`config.mk`:
```
export PLATFORM = ihp-sg13g2
export DESIGN_NAME = restador_serial_ctrl_flat
export DESIGN_NICKNAME = d
export VERILOG_FILES = /design/src/rtl/restador_serial_ctrl_if.sv /design/src/rtl/restador_serial_ctrl.sv /design/src/flat_wrapper.sv
export SDC_FILE = /design/constraint.sdc
export NUM_CORES = 1
export LEC_CHECK = 0
export ABC_CLOCK_PERIOD_IN_PS = 1000
export BUFFER_PORTS_ARGS = -buffer_cell sg13g2_buf_1
export CORE_AREA = 17 17 127 103
export DETAILED_ROUTE_END_ITERATION = 8
export DIE_AREA = 0 0 144 120
export GPL_ROUTABILITY_DRIVEN = 0
export PLACE_DENSITY_LB_ADDON = 0.08
export REMOVE_ABC_BUFFERS = 1
export SKIP_LAST_GASP = 1
export SLEW_MARGIN = 20
export SYNTH_ARGS = -nofsm -noshare
export SYNTH_HDL_FRONTEND = slang
export SYNTH_HIERARCHICAL = 1
export SYNTH_SLANG_ARGS = --single-unit
```
`constraint.sdc`:
```
create_clock -name clk -period 1 [get_ports clk]
set_input_delay 0 -clock clk [delete_from_list [all_inputs] [get_ports clk]]
set_output_delay 0 -clock clk [all_outputs]
set_load 0.005 [all_outputs]
```
`src/rtl/restador_serial_ctrl_if.sv`:
```
// restador_serial_ctrl_if: start/done handshake bus; carries ovf only when RESTADOR_OVF_EN is defined
interface restador_serial_ctrl_if #(parameter int WIDTH = 8);
    logic             start;
    logic [WIDTH-1:0] a;
    logic [WIDTH-1:0] b;
    logic             bin;
    logic             busy;
    logic             done;
    logic [WIDTH-1:0] result;
    logic             bout;
`ifdef RESTADOR_OVF_EN
    logic             ovf;
`endif
    modport master (
        output start, a, b, bin,
`ifdef RESTADOR_OVF_EN
        input  ovf,
`endif
        input  busy, done, result, bout
    );
    modport slave (
        input  start, a, b, bin,
`ifdef RESTADOR_OVF_EN
        output ovf,
`endif
        output busy, done, result, bout
    );
endinterface

```
`src/rtl/restador_serial_ctrl.sv`:
```
// restador_serial_ctrl: bit-serial a-b-bin, LSB first, one restador1bit cell; RESTADOR_OVF_EN adds signed overflow
module restador1bit (
    output logic restaOut,
    output logic c_out,
    input  logic A,
    input  logic B,
    input  logic c_in
);
    assign restaOut = A ^ B ^ c_in;
    assign c_out    = (~A & B) | (~(A ^ B) & c_in);
endmodule

module restador_serial_ctrl #(
    parameter int WIDTH = 8
) (
    input  logic                         clk,
    input  logic                         rst_n,
    restador_serial_ctrl_if.slave        bus
);
    localparam int CW = $clog2(WIDTH);
    typedef enum logic [1:0] {IDLE, RUN, DONE} state_t;
    state_t           state, state_d;
    logic [WIDTH-1:0] a_sr, b_sr, result_q, r_nx;
    logic [WIDTH-2:0] r_sr;
    logic [CW-1:0]    cnt;
    logic             brw, d, c_out, last, accept, bout_q;
    restador1bit u_cell (
        .restaOut (d),
        .c_out    (c_out),
        .A        (a_sr[0]),
        .B        (b_sr[0]),
        .c_in     (brw)
    );
    assign last   = cnt == CW'(WIDTH - 1);
    assign accept = bus.start && state != RUN;
    // r_sr keeps the bits gathered so far; r_nx is the full word including the current bit
    assign r_nx   = {d, r_sr};
    always_comb begin
        state_d = state;
        state_d = state == RUN ? (last ? DONE : RUN) : (bus.start ? RUN : IDLE);
    end
    always_ff @(posedge clk or negedge rst_n) begin
        if (!rst_n) state <= IDLE;
        else        state <= state_d;
    end
    always_ff @(posedge clk or negedge rst_n) begin
        if (!rst_n) begin
            a_sr     <= '0;
            b_sr     <= '0;
            r_sr     <= '0;
            brw      <= 1'b0;
            cnt      <= '0;
            result_q <= '0;
            bout_q   <= 1'b0;
        end else if (accept) begin
            a_sr <= bus.a;
            b_sr <= bus.b;
            brw  <= bus.bin;
            cnt  <= '0;
        end else if (state == RUN) begin
            a_sr <= a_sr >> 1;
            b_sr <= b_sr >> 1;
            r_sr <= r_nx[WIDTH-1:1];
            brw  <= c_out;
            cnt  <= last ? '0 : cnt + 1'b1;
            if (last) begin
                result_q <= r_nx;
                bout_q   <= c_out;
            end
        end
    end
`ifdef RESTADOR_OVF_EN
    logic am, bm, ovf_q;
    always_ff @(posedge clk or negedge rst_n) begin
        if (!rst_n) begin
            am    <= 1'b0;
            bm    <= 1'b0;
            ovf_q <= 1'b0;
        end else if (accept) begin
            am <= bus.a[WIDTH-1];
            bm <= bus.b[WIDTH-1];
        end else if (state == RUN && last) begin
            ovf_q <= (am != bm) && (d != am);
        end
    end
    assign bus.ovf = ovf_q;
`endif
    assign bus.busy   = state == RUN;
    assign bus.done   = state == DONE;
    assign bus.result = result_q;
    assign bus.bout   = bout_q;
endmodule

```
`src/flat_wrapper.sv`:
```
// flat-port wrapper written by rule: the top's interface ports become plain ports
module restador_serial_ctrl_flat 
#(
    parameter int WIDTH = 8
)
  (clk, rst_n, bus_start, bus_a, bus_b, bus_bin, bus_busy, bus_done, bus_result, bus_bout);
  restador_serial_ctrl_if #(.WIDTH(WIDTH)) bus_i ();
  input  logic clk;
  input  logic rst_n;
  input wire logic [$bits(bus_i.start)-1:0] bus_start;
  input wire logic [$bits(bus_i.a)-1:0] bus_a;
  input wire logic [$bits(bus_i.b)-1:0] bus_b;
  input wire logic [$bits(bus_i.bin)-1:0] bus_bin;
  output wire logic [$bits(bus_i.busy)-1:0] bus_busy;
  output wire logic [$bits(bus_i.done)-1:0] bus_done;
  output wire logic [$bits(bus_i.result)-1:0] bus_result;
  output wire logic [$bits(bus_i.bout)-1:0] bus_bout;
  assign bus_i.start = bus_start;
  assign bus_i.a = bus_a;
  assign bus_i.b = bus_b;
  assign bus_i.bin = bus_bin;
  assign bus_busy = bus_i.busy;
  assign bus_done = bus_i.done;
  assign bus_result = bus_i.result;
  assign bus_bout = bus_i.bout;
  restador_serial_ctrl #(.WIDTH(WIDTH)) u_core (.clk(clk), .rst_n(rst_n), .bus(bus_i));
endmodule
```
# Word-level counts from Yosys, hierarchy flattened
# Index checks and enable logic that the tools add are counted.
# totals
out_inout_bits	11
word_cells	37
regBits	38
inputBits	20
# classes
n_reduce_logical	4
mux	12
n_addsub	1
n_eq_ne	4
n_bitwise	8
# op_table
operator	n
two-way mux 8 bit	4
two-way mux 3 bit	3
two-way mux 2 bit	2
adder 3 x 1 -> 3 bit, second input constant	1
== test 3 bit, second input constant	1
two-way mux 1 bit	3
inverter 1 bit	3
AND reduction 3 bit	1
bitwise AND 1 bit	2
== test 2 x 1 -> 1 bit, second input constant	1
== test 2 bit, second input constant	1
inequality test 2 x 1 -> 1 bit, second input constant	1
AND reduction 2 bit	1
nonzero test 2 bit	1
XOR 1 bit	2
logical AND 1 bit	1
OR 1 bit	1

# Logic depth before layout (Yosys ltp)
# logic_depth
depth_word	6
ltp_mapped	7

# By module
# The synthesis kept the hierarchy.
# modules_own_cells
mod	n_inst	area_each_um2	cells_each
restador_serial_ctrl	1	3059.1	145
restador1bit	1	52.6	5

# Worst setup path before layout
# OpenSTA, ideal clock, no wires.
# synth_path
path_type	register -> register
startpoint	reg u_core.state[1]
endpoint	reg u_core.bout_q, in the netlist u_core/bus.bout
slack_ns	0.114
setup_ns	0.123
t_arrival_ns	0.763
path_stages_with_launch	6
period_less_slack_ns	0.886
path_cell_list	dfrbpq_1 nand2b_2 buf_8 nor3_2 buf_8 mux2_2
# synth_via
elab_chain_len	4
word_cells_on_any_way	5
cone_classes	2 x eq/ne; 1 x bitwise; 2 x reduce/logical
# synth_lines
item	line	source
start, declared	restador_serial_ctrl.sv:22	state_t state, state_d;
start signal, assigned	restador_serial_ctrl.sv:44	else state <= state_d;
inequality test 2 x 1 -> 1 bit	restador_serial_ctrl.sv:35	assign accept = bus.start && state != RUN;
logical AND 1 bit	restador_serial_ctrl.sv:35	
inverter 1 bit (no source line)	-	
AND reduction 3 bit (no source line) *	-	
end signal, assigned	restador_serial_ctrl.sv:68	bout_q <= c_out;
end, declared	restador_serial_ctrl.sv:26	logic brw, d, c_out, last, accept, bout_q;
# Mark *: on every way between the ends. The rest lies on a longest branch, timed or not.
# A chain may end at the register's enable or synchronous reset.

# Final worst setup path
# layout_path
startpoint	reg u_core.state[1]
endpoint	reg u_core.result_q[2], in the netlist u_core/bus.result[2]
# layout_via
elab_chain_len	4
word_cells_on_any_way	5
cone_classes	2 x eq/ne; 1 x bitwise; 2 x reduce/logical
# layout_lines
item	line	source
inequality test 2 x 1 -> 1 bit	restador_serial_ctrl.sv:35	
logical AND 1 bit	restador_serial_ctrl.sv:35	
inverter 1 bit (no source line)	-	
AND reduction 3 bit (no source line) *	-	
end signal, assigned	restador_serial_ctrl.sv:67	result_q <= r_nx;
end, declared	restador_serial_ctrl.sv:23	logic [WIDTH-1:0] a_sr, b_sr, result_q, r_nx;
# Marked as above.

==> results.sh <==
export IMPL_status="finished, final reports clean"
export IMPL_worstPathMaxFanout=5
export IMPL_drc=0
export IMPL_final_common_cell="buf_1"
export IMPL_crit_chain="nand2b_2 -> nor3_2 -> buf_1 -> mux2_2"
export IMPL_first_iter_violations=53
export IMPL_r2r_end="u_core/bus.result[2]"
export IMPL_dieWidth_um=144
export IMPL_ios=31
export IMPL_setup_viol=0
export IMPL_ys_types=17
export IMPL_postCtsSetupBuffers=0
export IMPL_fin_crit_sh_pct=92.1
export IMPL_fin_crit_ns=0.921
export IMPL_report_final_slew_viol_count=0
export IMPL_synth_simple_gate_area_share_pct=11.5
export IMPL_min_path_type="in -> reg"
export IMPL_wirelength_mm=5.01
export IMPL_synth_xor_area_share_pct=1.40
export IMPL_syn_avg_cell_area_um2=20.7
export IMPL_dr_pass1_iters=4
export IMPL_synth_top_flop_cell="dfrbpq_1"
export IMPL_holdWs_ns=0.0168
export IMPL_design_core_area_mm2=0.00910
export IMPL_wl_per_cell_um=24.0
export IMPL_crit_path_end_kind="flip-flop"
export IMPL_antenna_left=0
export IMPL_portBuffers=30
export IMPL_slew_headroom_pct=92.0
export IMPL_ys_ff_latch=38
export IMPL_grt_pass1_vias=1320
export IMPL_cpMaxStageDelayCell="mux2_2"
export IMPL_p_clk_share_pct=12.3
export IMPL_pwr_share_comb_pct=27.3
export IMPL_startpoint="u_core/state[1]"
export IMPL_p_int_w=0.00425
export IMPL_grt_overflow=0
export IMPL_endpoint="u_core/bus.result[2]"
export IMPL_synth_comb_area_leader="simple AND/OR/NAND/NOR gates"
export IMPL_ir_worst_vdd_mv=13.7
export IMPL_dp_cells=193
export IMPL_track_usage_pct=4.50
export IMPL_max_cap_viol_count=0
export IMPL_start_kind="flip-flop"
export IMPL_clockBufferDepth=2
export IMPL_grt_pass1_wl_mm=8.32
export IMPL_utilization_pct=39.7
export IMPL_clkTransAtPathRegs_ns=0.04
export IMPL_ys_seq_area_share_pct=59.8
export IMPL_synth_mux_area_share_pct=11.3
export IMPL_postSynthCellCount=150
export IMPL_drv_fanout=0
export IMPL_clock_latency_ns=0.23
export IMPL_start_util_pct=34.2
export IMPL_vias_per_cell=5.77
export IMPL_grt_start_max_net_pins=9
export IMPL_p_seq_share_pct=60.4
export IMPL_rows=22
export IMPL_rsz0062_at_grt="false"
export IMPL_numCtsBuffers=9
export IMPL_cpPeakStageDelay_ns=0.21
export IMPL_cellPowerDensity_mw_per_mm2=1530
export IMPL_fin_cells=209
export IMPL_synth_compound_area_share_pct=10.5
export IMPL_syn_area_mm2=0.00311
export IMPL_vias=1205
export IMPL_diodes=0
export IMPL_reg2reg_depth=4
export IMPL_final_cell_mix="44 x buf_1, 38 x dfrbpq_1, 21 x nand2_1"
export IMPL_cts_tree="built"
export IMPL_area_delta_synth_final_pct=16.0
export IMPL_tightest_slew_ns=0.201
export IMPL_fmax_ghz=1.09
export IMPL_swShare_pct=22.8
export IMPL_taps=0
export IMPL_fin_skew_ns=0.00453
export IMPL_yosys_warnings=5
export IMPL_critical_path_required_ns=1.11
export IMPL_die_area_mm2=0.0173
export IMPL_worstPathArrival_ns=1.03
export IMPL_clock_sinks=38
export IMPL_dieHeight_um=120
export IMPL_nets=229
export IMPL_p_sw_w=0.00125
export IMPL_leakagePower_nw=362
export IMPL_drive_gt1_share_pct=15.8
export IMPL_antenna_found_initial=0
export IMPL_htreeDepth=3
export IMPL_post_dp_hpwl_mm=3.75
export IMPL_r2r_start="u_core/state[1]"
export IMPL_clockRootBuffer="buf_4"
export IMPL_critical_path_class="reg -> reg"
export IMPL_r2r_slack_ns=0.08
export IMPL_hold_viol=0
sequential cells by signal (all words and copies together) (netlist names):
name               flops
u_core/b_sr            8
u_core/bus.result      8
u_core/a_sr            8
u_core/brw             1
u_core/r_sr            7
u_core/state           2
u_core/cnt             3
u_core/bus.bout        1
stage by stage:
| step | setup WS (ns) | power [W] | TNS (ns) | cell area, um^2 |
|---|---|---|---|---|
| finish | 0.0794 | 0.00551 | 0 | 3610 |
| global route | 0.00417 | 0.00587 | 0 | 3610 |
| CTS | 0.0441 | 0.00555 | 0 | 3590 |
| detailed placement | 0.0937 | 0.00484 | 0 | 3380 |
| global placement | 0.111 | 0.00479 | 0 | 3380 |
| floorplan | -0.233 | 0.00427 | -2.52 | 2960 |
routing by layer:
metal,wire length [um],track usage (%),up-vias
Metal3,2260,7.05,9
Metal4,30,0,0
Metal5,0,0,-
Metal2,2720,11.6,539
Metal1,-,-,657
power by group through the flow:
stage | clock network [W] | logic (W) | registers, W
5_1_grt | 0.000772 | 0.00170 | 0.00340
2_1_floorplan | 0 | 0.000988 | 0.00328
6_report | 0.000677 | 0.00150 | 0.00332
3_3_place_gp | 0 | 0.00146 | 0.00333
3_5_place_dp | 0 | 0.00149 | 0.00336
4_1_cts | 0.000704 | 0.00151 | 0.00333
worst min path at each step:
stage             start             end  slack [ns]  cells past startpoint
2_1_floorplan     rst_n  u_core/a_sr[0]         0.1                      0
3_3_place_gp   bus_a[7]  u_core/a_sr[7]        0.17                      3
3_5_place_dp   bus_a[7]  u_core/a_sr[7]        0.18                      3
4_1_cts        bus_b[5]  u_core/b_sr[5]      0.0004                      4
5_1_grt        bus_a[2]  u_core/a_sr[2]       0.008                      4
6_report       bus_a[0]  u_core/a_sr[0]        0.02                      4
synthesized netlist by cell type, drive strengths merged, types with 3 or more instances:
library cell	number	area share (%)
nor2	3	0.70
inv	3	0.52
and2	15	4.4
buf	9	4.9
mux2	18	11
o21ai	17	5.0
a21oi	19	5.5
nand2	21	4.9
dfrbpq	38	60
xnor2	3	1.4
final cells by class:
| class | count | area, um^2 |
|---|---|---|
| Clock inverter | 2 | 10.9 |
| Sequential cell | 38 | 1860 |
| Clock buffer | 9 | 131 |
| Timing Repair Buffer | 57 | 508 |
| Inverter | 3 | 16.3 |
| Fill cell | 573 | 5490 |
| Multi-Input combinational cell | 100 | 1080 |
timing repair:
item / 4_1_cts / 5_1_grt
endpoints found under the setup margin: 0 / 10
hold buffers: 4 / 1
hold endpoints to repair: 4 / 1
resized for setup: 0 / 3
kinds of logic after synthesis:
kind of cell / Yosys count
DFF: 38
muxes: 18
xor gates and xnor gates: 3
buffers and inverters: 12
AOI/OAI and AO/OA: 36
and+or+nand+nor: 43
critical path: cells and delay by family (launching register included):
kind | cells | cell delay (ns)
AND/OR/NAND/NOR | 2 | 0.26
multiplexers | 1 | 0.21
flip-flops | 1 | 0.18
buffers and inverters | 1 | 0.16
Power figures use the tool's default switching activity.
